--- src/rtl/simple_uart_tx.sv ---
// ----------------------------------------------------------------------------
// simple_uart_tx
//
// Memory-mapped 8N1 serial transmitter for the Simple CPU bus. Bytes stored to
// BASE are queued in a small FIFO and shifted out LSB first on tx. A status
// word at STATUS lets software poll for space. A store to STATUS clears the
// sticky overflow flag.
//
// Ports:
//   clock        in   1   single clock, all state changes on posedge
//   reset        in   1   asynchronous, active-low; clears all state
//   address_bus  in  16   CPU address bus
//   ram_write    in   1   CPU store strobe
//   data_in      in  16   store data; [7:0] is the byte for BASE writes
//   data_out     out 16   status readback, zero unless data_oe is high
//   data_oe      out  1   high while STATUS is being read (bus tristate enable)
//   tx           out  1   serial line, idle high
//   busy         out  1   frame on the line or bytes still queued
//
// Status word: {11'b0, overflow, full, empty, tx_active, 1'b0}
// ----------------------------------------------------------------------------
module simple_uart_tx #(
    parameter logic [15:0] BASE         = 16'hFF10,
    parameter logic [15:0] STATUS       = 16'hFF12,
    parameter int          CLKS_PER_BIT = 16,
    parameter int          DEPTH        = 8
) (
    input  logic        clock,
    input  logic        reset,
    input  logic [15:0] address_bus,
    input  logic        ram_write,
    input  logic [15:0] data_in,
    output logic [15:0] data_out,
    output logic        data_oe,
    output logic        tx,
    output logic        busy
);

    localparam int          AW          = $clog2(DEPTH);
    localparam logic [15:0] BAUD_RELOAD = 16'(CLKS_PER_BIT - 1);
    localparam logic [AW:0] PTR_ONE     = {{AW{1'b0}}, 1'b1};

    typedef enum logic [1:0] {
        IDLE  = 2'd0,
        START = 2'd1,
        DATA  = 2'd2,
        STOP  = 2'd3
    } state_t;

    state_t      state_reg, state_next;
    logic [15:0] baud_reg,  baud_next;
    logic [2:0]  bit_reg,   bit_next;
    logic [7:0]  shift_reg, shift_next;
    logic        tx_reg,    tx_next;

    // Pointers carry one extra wrap bit so full and empty are distinguishable.
    logic [AW:0] wr_ptr_reg;
    logic [AW:0] rd_ptr_reg;
    logic        overflow_reg;
    logic [7:0]  fifo_mem [DEPTH];

    logic        fifo_full;
    logic        fifo_empty;
    logic [7:0]  fifo_head;
    logic        pop;
    logic        push_req;
    logic        push_ok;
    logic        overflow_set;
    logic        overflow_clr;
    logic        tx_active;
    logic        data_hi_unused;

    // Only the low byte of a store is transmitted.
    assign data_hi_unused = ^data_in[15:8];

    assign fifo_empty = (wr_ptr_reg == rd_ptr_reg);
    assign fifo_full  = (wr_ptr_reg[AW] != rd_ptr_reg[AW]) &&
                        (wr_ptr_reg[AW-1:0] == rd_ptr_reg[AW-1:0]);
    assign fifo_head  = fifo_mem[rd_ptr_reg[AW-1:0]];

    // A pop on the same edge frees the slot, so a store to a full FIFO is
    // still accepted in that case.
    assign push_req     = ram_write && (address_bus == BASE);
    assign push_ok      = push_req && (!fifo_full || pop);
    assign overflow_set = push_req && fifo_full && !pop;
    assign overflow_clr = ram_write && (address_bus == STATUS);

    // Storage has no reset: contents are only meaningful between the pointers.
    always_ff @(posedge clock) begin
        if (push_ok) begin
            fifo_mem[wr_ptr_reg[AW-1:0]] <= data_in[7:0];
        end
    end

    always_ff @(posedge clock or negedge reset) begin
        if (!reset) begin
            wr_ptr_reg   <= '0;
            rd_ptr_reg   <= '0;
            overflow_reg <= 1'b0;
        end else begin
            if (push_ok) begin
                wr_ptr_reg <= wr_ptr_reg + PTR_ONE;
            end
            if (pop) begin
                rd_ptr_reg <= rd_ptr_reg + PTR_ONE;
            end
            // Set has priority over a simultaneous clear.
            if (overflow_set) begin
                overflow_reg <= 1'b1;
            end else if (overflow_clr) begin
                overflow_reg <= 1'b0;
            end
        end
    end

    // Transmit FSM state register
    always_ff @(posedge clock or negedge reset) begin
        if (!reset) begin
            state_reg <= IDLE;
            baud_reg  <= '0;
            bit_reg   <= '0;
            shift_reg <= '0;
            tx_reg    <= 1'b1;
        end else begin
            state_reg <= state_next;
            baud_reg  <= baud_next;
            bit_reg   <= bit_next;
            shift_reg <= shift_next;
            tx_reg    <= tx_next;
        end
    end

    // Transmit FSM next-state logic. Each bit ends on the edge where the baud
    // counter reads zero, giving CLKS_PER_BIT cycles per bit.
    always_comb begin
        state_next = state_reg;
        baud_next  = baud_reg;
        bit_next   = bit_reg;
        shift_next = shift_reg;
        tx_next    = tx_reg;
        pop        = 1'b0;

        case (state_reg)
            IDLE: begin
                tx_next = 1'b1;
                if (!fifo_empty) begin
                    pop        = 1'b1;
                    shift_next = fifo_head;
                    tx_next    = 1'b0;
                    baud_next  = BAUD_RELOAD;
                    state_next = START;
                end
            end
            START: begin
                if (baud_reg == 16'd0) begin
                    tx_next    = shift_reg[0];
                    bit_next   = 3'd0;
                    baud_next  = BAUD_RELOAD;
                    state_next = DATA;
                end else begin
                    baud_next = baud_reg - 16'd1;
                end
            end
            DATA: begin
                if (baud_reg == 16'd0) begin
                    baud_next = BAUD_RELOAD;
                    if (bit_reg == 3'd7) begin
                        tx_next    = 1'b1;
                        state_next = STOP;
                    end else begin
                        shift_next = {1'b0, shift_reg[7:1]};
                        tx_next    = shift_reg[1];
                        bit_next   = bit_reg + 3'd1;
                    end
                end else begin
                    baud_next = baud_reg - 16'd1;
                end
            end
            STOP: begin
                if (baud_reg == 16'd0) begin
                    // Chain straight into the next start bit with no idle gap.
                    if (!fifo_empty) begin
                        pop        = 1'b1;
                        shift_next = fifo_head;
                        tx_next    = 1'b0;
                        baud_next  = BAUD_RELOAD;
                        state_next = START;
                    end else begin
                        state_next = IDLE;
                    end
                end else begin
                    baud_next = baud_reg - 16'd1;
                end
            end
            default: begin
                state_next = IDLE;
                tx_next    = 1'b1;
            end
        endcase
    end

    assign tx_active = (state_reg != IDLE);
    assign tx        = tx_reg;
    assign busy      = tx_active || !fifo_empty;

    assign data_oe  = (address_bus == STATUS) && !ram_write;
    assign data_out = data_oe ? {11'b0, overflow_reg, fifo_full, fifo_empty, tx_active, 1'b0}
                              : 16'h0000;

endmodule

--- config.mk ---
export PLATFORM = asap7
export DESIGN_NAME = simple_uart_tx
export DESIGN_NICKNAME = d
export VERILOG_FILES = /design/src/rtl/simple_uart_tx.sv
export SDC_FILE = /design/constraint.sdc
export NUM_CORES = 1
export LEC_CHECK = 0
export ABC_AREA = 1
export BUFFER_PORTS_ARGS = -buffer_cell BUFx2_ASAP7_75t_R
export CAP_MARGIN = 40
export CORE_MARGIN = 1
export CORE_UTILIZATION = 40
export CORNER = TC
export CTS_CLUSTER_DIAMETER = 8
export DETAILED_ROUTE_END_ITERATION = 10
export PLACE_DENSITY_LB_ADDON = 0.15
export SLEW_MARGIN = 10
export SYNTH_ARGS = -nofsm -noshare
export SYNTH_HDL_FRONTEND = slang
export SYNTH_SLANG_ARGS = --single-unit
--- constraint.sdc ---
# times in ps, capacitances in fF
create_clock -name clock -period 370 [get_ports clock]
set_clock_uncertainty 5 [all_clocks]
set_input_delay 55.5 -clock clock [delete_from_list [all_inputs] [get_ports clock]]
set_output_delay 55.5 -clock clock [all_outputs]
set_load 0.5 [all_outputs]
# After elaboration in Yosys (flattened, before gate mapping)
# Memories as Yosys holds them, arrays and structs flattened.
# Cells that the tools add are included.
# totals
ram_bits	64
regBits	39
memories	1
wordCells	88
out_inout_bits	19
# classes
add_sub_neg	4
reduce_logical	24
eq_ne	16
muxes	35
# mem_list
name	words	width	read_ports	rd_ports_with_merged_regs	write_ports	line_no	text
fifo_mem	8	8	1	0	1	60	logic [7:0] fifo_mem [DEPTH];
# op_table
op	count
16-bit 2-to-1 mux	3
16-bit one-hot mux with 3 select lines	1
16-bit == test (second input constant)	2
8-bit 2-to-1 mux	4
8-bit one-hot mux with 3 select lines	1
16-bit zero test	1
16-bit by 1-bit subtractor with 16-bit output (second input constant)	1
2-bit inequality test (second input constant)	7
1-bit 2-to-1 mux	13
4-bit AND reduction	3
2-bit 2-to-1 mux	5
3-bit 2-to-1 mux	3
4-bit by 1-bit adder with 4-bit output (second input constant)	2
2-bit one-hot mux with 4 select lines	1
1-bit logical AND	7
3-bit one-hot mux with 2 select lines	1
2-bit nonzero test	3
5-bit 2-to-1 mux	1
5-bit AND reduction	1
2-bit == test (second input constant)	2
4-bit == test	1
1-bit zero test	4
1-bit one-hot mux with 4 select lines	1
3-bit by 1-bit adder with 3-bit output (second input constant)	1
9 further kinds	10

# Longest topological paths before layout
# Gate-level depths: netlist (run 1).
# depth
ltp_word	8
ltp_mapped	12

# Worst setup path after synthesis (run 1)
# OpenSTA, ideal clock, no wires.
# synth_timing
path_type	register to register
start	reg baud_reg[0]
end	mem fifo_mem[5][7]
n_path_buf	1
stages_incl_launch_ff	11
setup_ps	20.5
t_arrival_ps	343.2
path_slack_ps	1.3
cell_sequence	DFFASRHQNx1 NAND2x2 NOR2x2 NAND2x2 INVx2 AOI21x1 OAI21x1 NAND3x2 BUFx12f NOR3x1 NOR2x2
# synth_via
elab_chain_cells	7
# synth_lines
item	line_no	text
from (decl)	51	logic [15:0] baud_reg, baud_next;
from (signal assigned)	126	baud_reg <= baud_next;
16-bit zero test	180	if (baud_reg == 16'd0) begin
1-bit 2-to-1 mux	180	
1-bit one-hot mux with 2 select lines	143	case (state_reg)
1-bit logical OR	84	assign push_ok = push_req && (!fifo_full || pop);
1-bit logical AND	84	
1-bit 2-to-1 mux	90	if (push_ok) begin
1-bit 2-to-1 mux (implied by the code)	91	fifo_mem[wr_ptr_reg[AW-1:0]] <= data_in[7:0];
to (decl)	60	
# Every way passes these cells.

# Final worst setup path (run 1)
# layout_timing
start	reg rd_ptr_reg[1]
end	out data_out[3]
# layout_via
elab_chain_cells	3
# layout_lines
item	line_no	text
from (decl)	58	logic [AW:0] rd_ptr_reg;
from (signal assigned)	105	rd_ptr_reg <= rd_ptr_reg + PTR_ONE;
3-bit == test	78	(wr_ptr_reg[AW-1:0] == rd_ptr_reg[AW-1:0]);
1-bit logical AND	77	assign fifo_full = (wr_ptr_reg[AW] != rd_ptr_reg[AW]) &&
5-bit 2-to-1 mux	207	assign data_out = data_oe ? {11'b0, overflow_reg, fifo_full, fifo_empty, tx_active, 1'b0}
to (decl)	33	output logic [15:0] data_out,
# Every way passes these cells.

==> metrics.yaml, run 1 <==
setup_violations: 0
hold_slack_ps: 2.132
fp.dieH_um: 17.34
period_minus_slack_ps: 356.3
path_max_fanout: 3
pwr-share-seq_pct: 54.4
ys_seq_elements: 103
fmax_mhz: 2807
final_core_util_pct: 44.88
drt-total-wl_um: 1784
rsz0062_at_grt: "no"
fin_nets: 844
io_buffers: 33
path_clk_slew_ps: 34
powerDensity_mw_per_mm2: 4985
ir_drop_v: 0.001914
ant_nets: 0
io-pin-count: 54
path_delay_family: "simple AND/OR/NAND/NOR gates"
drive_gt1_share_pct: 19.78
yosysSeqAreaShare_pct: 35.53
cp_slowest_stage_delay_ps: 68
avgRoutedWirePerCell_um: 1.927
final_area_um2: 103.7
cp.required_ps: 310
placed_cell_area_um2: 99.79
cts.path.max_buffers: 2
r2r-end: "fifo_mem[0][4]"
synth_warnings: 1
grt_usage_pct: 7.472
critPathBufInv: 2
p_int_uw: 369.5
vias_per_cell: 6.460
worstSetupEndpointType: "primary output"
regArea_um2: 33.45
cts_buffers: 9
numPlacedInstances: 897
drt_iter0_markers: 135
slew_violations: 0
switching_share_pct: 28.51
cp_cell_sequence: "XNOR2x2 -> NAND3x1 -> NOR2x1 -> INVx1 -> NOR2x1 -> BUFx2"
dr.pass1.iters: 3
syn_to_final_growth_pct: 10.16
startpoint_type: "flip-flop"
finalHoldViolCount: 0
coreArea_um2: 231.1
tightest_slew_ps: 159.5
p_clk_share_pct: 41.7
cts-root-buf: "BUFx4"
multiInputGateArea_um2: 50.91
synth_cell_types: 36
cts_tree: "done"
r2r_cells: 11
p_switching_uw: 147.4
clock_latency_ps: 71
slew_headroom_pct: 50.15
grt_pass1_vias: 5924
num_vias: 5982
final_cell_count_no_fill: 926
worst_hold_path_type: "input pin to asynchronous set/reset pin"
start_util_pct: 40.74
maxCapViolations: 0
crit_start: "rd_ptr_reg[1]"
num-fill-cells: 1185
h-tree-depth: 3
grt_pass1_wl_um: 2900
syn_inst: 728
critPathArrivalTime_ps: 296
gp_congestion: 0.5327
netlist_area_um2: 94.14
crit_type: "flip-flop to primary output"
grt_start_max_net_pins: 39
cp_slowest_cell: "DFFASRHQNx1"
antenna_cells: 0
clock-sinks: 103
die_w_um: 17.34
avgSynthCellArea_um2: 0.1293
dieArea_um2: 300.7
rows: 56
status: "completed"
leakage_uw: 0.09493
fin_crit_sh_pct: 96.29
largest_reg_flops: 64
reg2reg_slack_ps: 15
overflow: 0
dp_hpwl_um: 1298
comb_power_share_pct: 4.0
drc_errors: 0
worst_path_most_repeated_cell: "NOR2x1"
r2r-start: "baud_reg[1]"
==> Yosys cell counts, drive strengths merged <==
master / instances / area share, %
INV: 104 / 5.0
NOR2: 92 / 9.2
AOI21: 82 / 10
NAND2: 65 / 6.5
DFFHQN: 64 / 20
AO21: 58 / 5.4
BUF: 55 / 5.4
NOR3: 52 / 8.9
DFFASRHQN: 39 / 16
OAI21: 22 / 2.7
AND3: 18 / 1.7
OA21: 14 / 1.5
AND2: 11 / 1.0
OR3: 11 / 1.0
XOR2: 8 / 1.4
AND4: 6 / 0.65
AO32: 5 / 0.62
NAND3: 4 / 0.96
XNOR2: 4 / 0.68
OAI22: 3 / 0.46
AO22: 2 / 0.28
AOI22: 2 / 0.31
OR2: 2 / 0.19
AO221: 1 / 0.15
OA211: 1 / 0.12
OA22: 1 / 0.15
TIEHI: 1 / 0.046
TIELO: 1 / 0.046
==> power groups by stage <==
stage,Clock [uW],Sequential (uW),Combinational (uW)
2_1_floorplan,0,293,13.3
3_3_place_gp,0,293,19.6
3_5_place_dp,0,293,19.8
4_1_cts,218,281,20.6
5_1_grt,227,281,22.0
6_report,216,281,20.5
==> cells in the final DEF, fill, tap and decap left out, types with 32 or more instances in the layout <==
cell type,count
BUFx2,37
NOR2x1,80
DFFASRHQNx1,39
NOR3x1,52
BUFx3,32
AOI21x1,82
AO21x1,58
INVx1,97
NAND2x1,58
TIEHIx1,39
DFFHQNx1,64
==> worst min-delay path: cells and delay by family <==
kind                   cells  cell delay, ps
buffers and inverters      3              54
==> area by class of cell <==
cell class / count / share of cell area [%]
multi-input combinational: 464 / 49.09
sequential: 103 / 32.25
timing repair buffer: 76 / 6.284
inverter: 104 / 4.499
tap: 112 / 3.149
tie: 51 / 2.151
clock buffer: 10 / 1.307
clock inverter: 6 / 1.265
==> routing by layer <==
metal,vias to the layer above,track usage [%],wire [um]
M7,-,0,0
M6,0,0,0
M5,0,2.081,47
M4,41,1.232,74
M3,201,16.01,930
M2,3295,16.89,732
M1,2445,-,-
==> what timing repair did <==
| item | CTS | global route |
|---|---|---|
| gates cloned | 0 | 0 |
| gates resized for setup | 3 | 2 |
| setup buffers | 4 | 5 |
| setup endpoints to repair | 48 | 53 |
| pin swaps | 2 | 2 |
| hold buffers | 4 | 0 |
| endpoints found under the hold margin | 17 | 0 |
==> cells by family after synthesis <==
logic type,after synthesis,share of synthesized area [%]
AND/OR/NAND/NOR,261,30.08
XOR/XNOR,12,2.044
other,2,0.09292
AO/OA/AOI/OAI,191,21.90
buffers and inverters,159,10.36
flip-flops,103,35.53
==> stage by stage <==
stage	TNS (ps)	power, uW	setup slack, ps
after floorplan	0	306.6	1.254
final	0	517.0	13.73
after global placement	0	312.9	1.292
after detailed placement	-44.79	313.1	-4.308
after global routing	0	529.9	1.514
after CTS	0	519.6	0.5887
==> worst max path at each step <==
stage,to,cells past startpoint
2_1_floorplan,fifo_mem[5][7],10
3_3_place_gp,fifo_mem[4][4],10
3_5_place_dp,fifo_mem[6][3],10
4_1_cts,fifo_mem[6][3],10
5_1_grt,fifo_mem[0][4],11
6_report,data_out[3],6
Note: power is estimated with default switching activity, not from simulation.
==> run 2: changes to the inputs <==
CORE_MARGIN = 0.5   (was 1)
==> run 2 against run 1 <==
Compared with the run above:
- power is 4.7% higher
- cell count is 0.76% higher
- non-clock buffer count is 7 higher
- flip-flop and latch count stayed put
- final area is 1.3% higher
- first-iteration DRC count is 40% lower
- critical path depth is 5 higher
- fmax is 0.67% lower
- hold slack better by 4.0 ps
==> metrics.yaml, run 2 (same netlist as run 1, synthesis figures left out) <==
final_core_util_pct: 45.44
start_util_pct: 40.74
cp.required_ps: 421
cts_tree: "done"
fin_crit_sh_pct: 96.94
ant_nets: 0
num-fill-cells: 1199
switching_share_pct: 27.12
num_vias: 6129
drt-total-wl_um: 1813
coreArea_um2: 231.1
gp_congestion: 0.5481
io_buffers: 33
dr.pass1.iters: 4
fp.dieH_um: 16.34
p_int_uw: 394.5
maxCapViolations: 0
status: "completed"
syn_to_final_growth_pct: 11.54
grt_pass1_vias: 5790
period_minus_slack_ps: 358.7
rows: 56
tightest_slew_ps: 156.6
die_w_um: 16.34
avgRoutedWirePerCell_um: 1.943
finalWorstSetupSlack_ps: 11.31
cts-root-buf: "BUFx4"
grt_start_max_net_pins: 38
dp_slack_ps: -10.41
setup_violations: 0
comb_power_share_pct: 3.8
p_switching_uw: 146.8
antenna_cells: 0
fin_nets: 851
final_common_cell: "INVx1"
worst_hold_path_type: "input pin to flip-flop"
hold_slack_ps: 6.161
wl_m4_um: 89
grt_pass1_wl_um: 2882
setup_tns_ps: 0
drc_errors: 0
startpoint_type: "flip-flop"
vias_per_cell: 6.569
clock-sinks: 103
h-tree-depth: 3
critPathArrivalTime_ps: 410
wl_m2_um: 745
pwr-share-seq_pct: 51.9
cts_buffers: 9
dp_hpwl_um: 1290
clock_latency_ps: 72
grt_usage_pct: 8.539
power_uw: 541.5
fmax_mhz: 2788
largest_reg_flops: 64
ir_drop_v: 0.002570
cts.path.max_buffers: 2
overflow: 0
worstSetupEndpointType: "flip-flop"
powerDensity_mw_per_mm2: 5157
path_max_fanout: 9
wl_m3_um: 942
final_cell_mix: "INVx1 (97), AOI21x1 (82), NOR2x1 (80)"
path_clk_slew_ps: 35
p_clk_share_pct: 44.3
crit_type: "flip-flop to flip-flop"
io-pin-count: 54
drt_iter0_markers: 81
dieArea_um2: 267.0
leakage_uw: 0.09732
drive_gt1_share_pct: 20.58
finalHoldViolCount: 0
slew_violations: 0
slew_headroom_pct: 51.06
==> run 2: changes by cell type in the layout (fill, tap and decap cells not counted), sizes merged <==
cell / delta
CKINVDC: +1
BUF: +8
INV: -2
==> run 2: power by group through the flow <==
stage	Clock [uW]	Combinational [uW]	Sequential (uW)
final	240	20.5	281
after global routing	253	21.9	281
after CTS	244	20.6	281
after detailed placement	0	19.8	293
after global placement	0	19.6	293
after floorplan	0	13.3	293
==> run 2: path summary, 6_finish.rpt <==
path,start,slack [ps],depth (start not counted),to
setup / recovery,baud_reg[0],11,11,fifo_mem[1][6]
setup reg to reg,baud_reg[0],11,11,fifo_mem[1][6]
hold reg to reg,fifo_mem[7][2],45,1,fifo_mem[7][2]
min in group asynchronous,reset,18,4,wr_ptr_reg[2]
max in group asynchronous,reset,274,5,shift_reg[6]
hold / removal,ram_write,6,3,overflow_reg
==> run 2: what timing repair did <==
item                       4_1_cts  5_1_grt
setup endpoints to repair       16       27
setup buffers                    6        6
hold buffers                     4        0
gates resized for setup          1        3
hold endpoints to repair        16        0
pin swaps                        2        3
==> run 2: layout make-up <==
class	count	area, um2	area share, %
Clock buffer	11	1.793	1.708
Clock inverter	5	1.414	1.347
Inverter	104	4.666	4.443
Multi-Input combinational cell	464	50.97	48.54
Sequential cell	103	33.45	31.85
Tap cell	112	3.266	3.110
Tie cell	51	2.231	2.124
Timing Repair Buffer	83	7.217	6.873
==> run 2: per-stage QoR <==
step	instance area, um2	instances
finish	105.0	933
CTS	104.3	927
floorplan	96.29	777
detailed placement	100.1	901
global placement	100.1	901
global route	105.0	933
==> run 2: metal layers <==
metal | vias to the layer above | track usage (%) | part of all wire [%]
M6 | 0 | 0 | 0
M5 | 0 | 1.858 | 1.9
M1 | 2458 | - | -
M2 | 3431 | 20.06 | 41
M4 | 44 | 1.366 | 4.9
M3 | 196 | 18.06 | 52
M7 | - | 0 | 0
==> run 2: worst max-delay path, stage by stage, from the launching register on <==
cell         delay (ps)
DFFASRHQNx1          76
NAND2x2              28
NOR2x2               23
NAND2x2              25
INVx2                13
AOI21x1              16
OAI21x1              26
BUFx6f               28
NAND3x2              28
BUFx6f               36
NOR3x1               20
NOR2x2               14
==> run 3: changes to the inputs <==
CORE_UTILIZATION = 39   (was 40)
==> run 3 against run 2 <==
Compared with the run above:
- register-to-register slack gained 6 ps
- power shrank 7.1%
- final area shrank 1.5%
- hold slack gained 0.29 ps
- first-iteration DRC count shrank 40%
- clock power shrank 16%
- routed wire length shrank 0.44%
- sequential power is essentially flat
- cell count shrank 0.32%
- die area grew 2.4%
- sequential share of layout area grew 0.49 points
- clock-buffer cell count shrank 1
- highest routed layer unchanged
==> metrics.yaml, run 3 (same netlist as run 1, synthesis figures left out) <==
leakage_uw: 0.09566
fin_nets: 846
final_core_util_pct: 43.51
crit_path_end: "busy"
p_int_uw: 365.7
dp_hpwl_um: 1316
coreArea_um2: 237.7
cts.path.max_buffers: 2
cts_tree: "done"
antenna_cells: 0
ir_drop_v: 0.001758
slew_headroom_pct: 61.58
overflow: 0
worstSetupEndpointType: "primary output"
drt_iter0_markers: 49
fp.dieH_um: 16.54
h-tree-depth: 3
rows: 57
p_switching_uw: 137.0
drc_errors: 0
dieArea_um2: 273.4
fmax_mhz: 2789
p_clk_share_pct: 40.0
switching_share_pct: 27.25
start_util_pct: 39.61
io-pin-count: 54
syn_to_final_growth_pct: 9.850
clock-sinks: 103
grt_pass1_wl_um: 2913
period_minus_slack_ps: 358.5
slew_violations: 0
grt_start_max_net_pins: 38
path_clk_slew_ps: 31
die_w_um: 16.54
pwr-share-seq_pct: 55.9
status: "completed"
cp.required_ps: 310
regArea_um2: 33.45
io_buffers: 33
critPathArrivalTime_ps: 298
tightest_slew_ps: 123.0
drt-total-wl_um: 1805
finalHoldViolCount: 0
placed_cell_area_um2: 99.81
path_max_fanout: 6
num_vias: 6041
worst_hold_path_type: "input pin to flip-flop"
dr.pass1.iters: 4
comb_power_share_pct: 4.1
ant_nets: 0
final_area_um2: 103.4
startpoint_type: "flip-flop"
avgRoutedWirePerCell_um: 1.941
r2r-end: "fifo_mem[3][2]"
r2r-start: "baud_reg[11]"
final_common_cell: "INVx1"
grt_pass1_vias: 5974
maxCapViolations: 0
powerDensity_mw_per_mm2: 4862
cts-root-buf: "BUFx4"
vias_per_cell: 6.496
largest_reg_flops: 64
num-fill-cells: 1244
r2r_cells: 12
multiInputGateArea_um2: 51.10
crit_type: "flip-flop to primary output"
setup_violations: 0
gp_congestion: 0.5366
crit_start: "rd_ptr_reg[0]"
final_cell_mix: "INVx1 (97), AOI21x1 (82), NOR2x1 (80)"
cts_buffers: 9
reg2reg_slack_ps: 17
clock_latency_ps: 69
rsz0062_at_grt: "yes"
grt_usage_pct: 8.246
fin_crit_sh_pct: 96.89
drive_gt1_share_pct: 20.22
-- run 3: area by class of cell --
class	count	share of cell area, %
tie cells	51	2.157
clock inverters	6	0.5075
repair buffers	78	6.542
clock buffers	10	1.311
inverters	104	4.511
multi-input cells	464	49.41
well taps	114	3.214
flip-flops and latches	103	32.34
-- run 3: power by group through the flow --
| stage | clock (uW) | sequential (uW) | combinational (uW) |
|---|---|---|---|
| 2_1_floorplan | 0 | 293 | 13.3 |
| 3_3_place_gp | 0 | 293 | 19.7 |
| 3_5_place_dp | 0 | 293 | 20.0 |
| 4_1_cts | 205 | 281 | 20.6 |
| 5_1_grt | 214 | 281 | 22.0 |
| 6_report | 201 | 281 | 20.7 |
-- run 3: stage by stage --
step	setup TNS (ps)	std cells	total power, uW	setup slack [ps]	hold slack, ps
5_1_grt	-1.444	930	517.0	-1.444	2.948
4_1_cts	0	921	506.7	3.428	3.096
6_report	0	930	502.8	11.50	6.448
3_5_place_dp	-5.869	898	313.3	-2.301	46.46
3_3_place_gp	0	898	313.0	2.246	46.13
2_1_floorplan	0	777	306.6	1.254	23.83
-- run 3: worst max-delay path: stages (launching register included) --
cell	delay [ps]
DFFASRHQNx1	71
XNOR2x2	45
NAND3x1	30
NOR2x2	29
NAND2x1	29
BUFx2	25
-- run 3: worst min-delay path by stage --
stage	slack (ps)	depth (start not counted)	endpoint	start
floorplan	24	0	tx	reset
global placement	46	1	fifo_mem[7][7]	fifo_mem[7][7]
detailed placement	46	1	fifo_mem[7][0]	fifo_mem[7][0]
CTS	3	3	overflow_reg	ram_write
global route	3	3	overflow_reg	ram_write
finish	6	3	overflow_reg	ram_write
-- run 3: repair_timing --
item / in CTS / in global routing
hold endpoints to repair: 15 / 0
gates resized for setup: 1 / 2
setup endpoints to repair: 11 / 47
pin swaps: 2 / 2
hold buffers: 3 / 0
setup buffers: 4 / 9
-- run 3: per-layer routing --
layer | share of wire, % | wire length [um] | GRT usage [%]
M7 | 0 | 0 | 0
M6 | 0 | 0 | 0
M5 | 2.5 | 45 | 2.316
M4 | 4.0 | 73 | 1.183
M3 | 52 | 937 | 17.65
M2 | 41 | 749 | 18.86
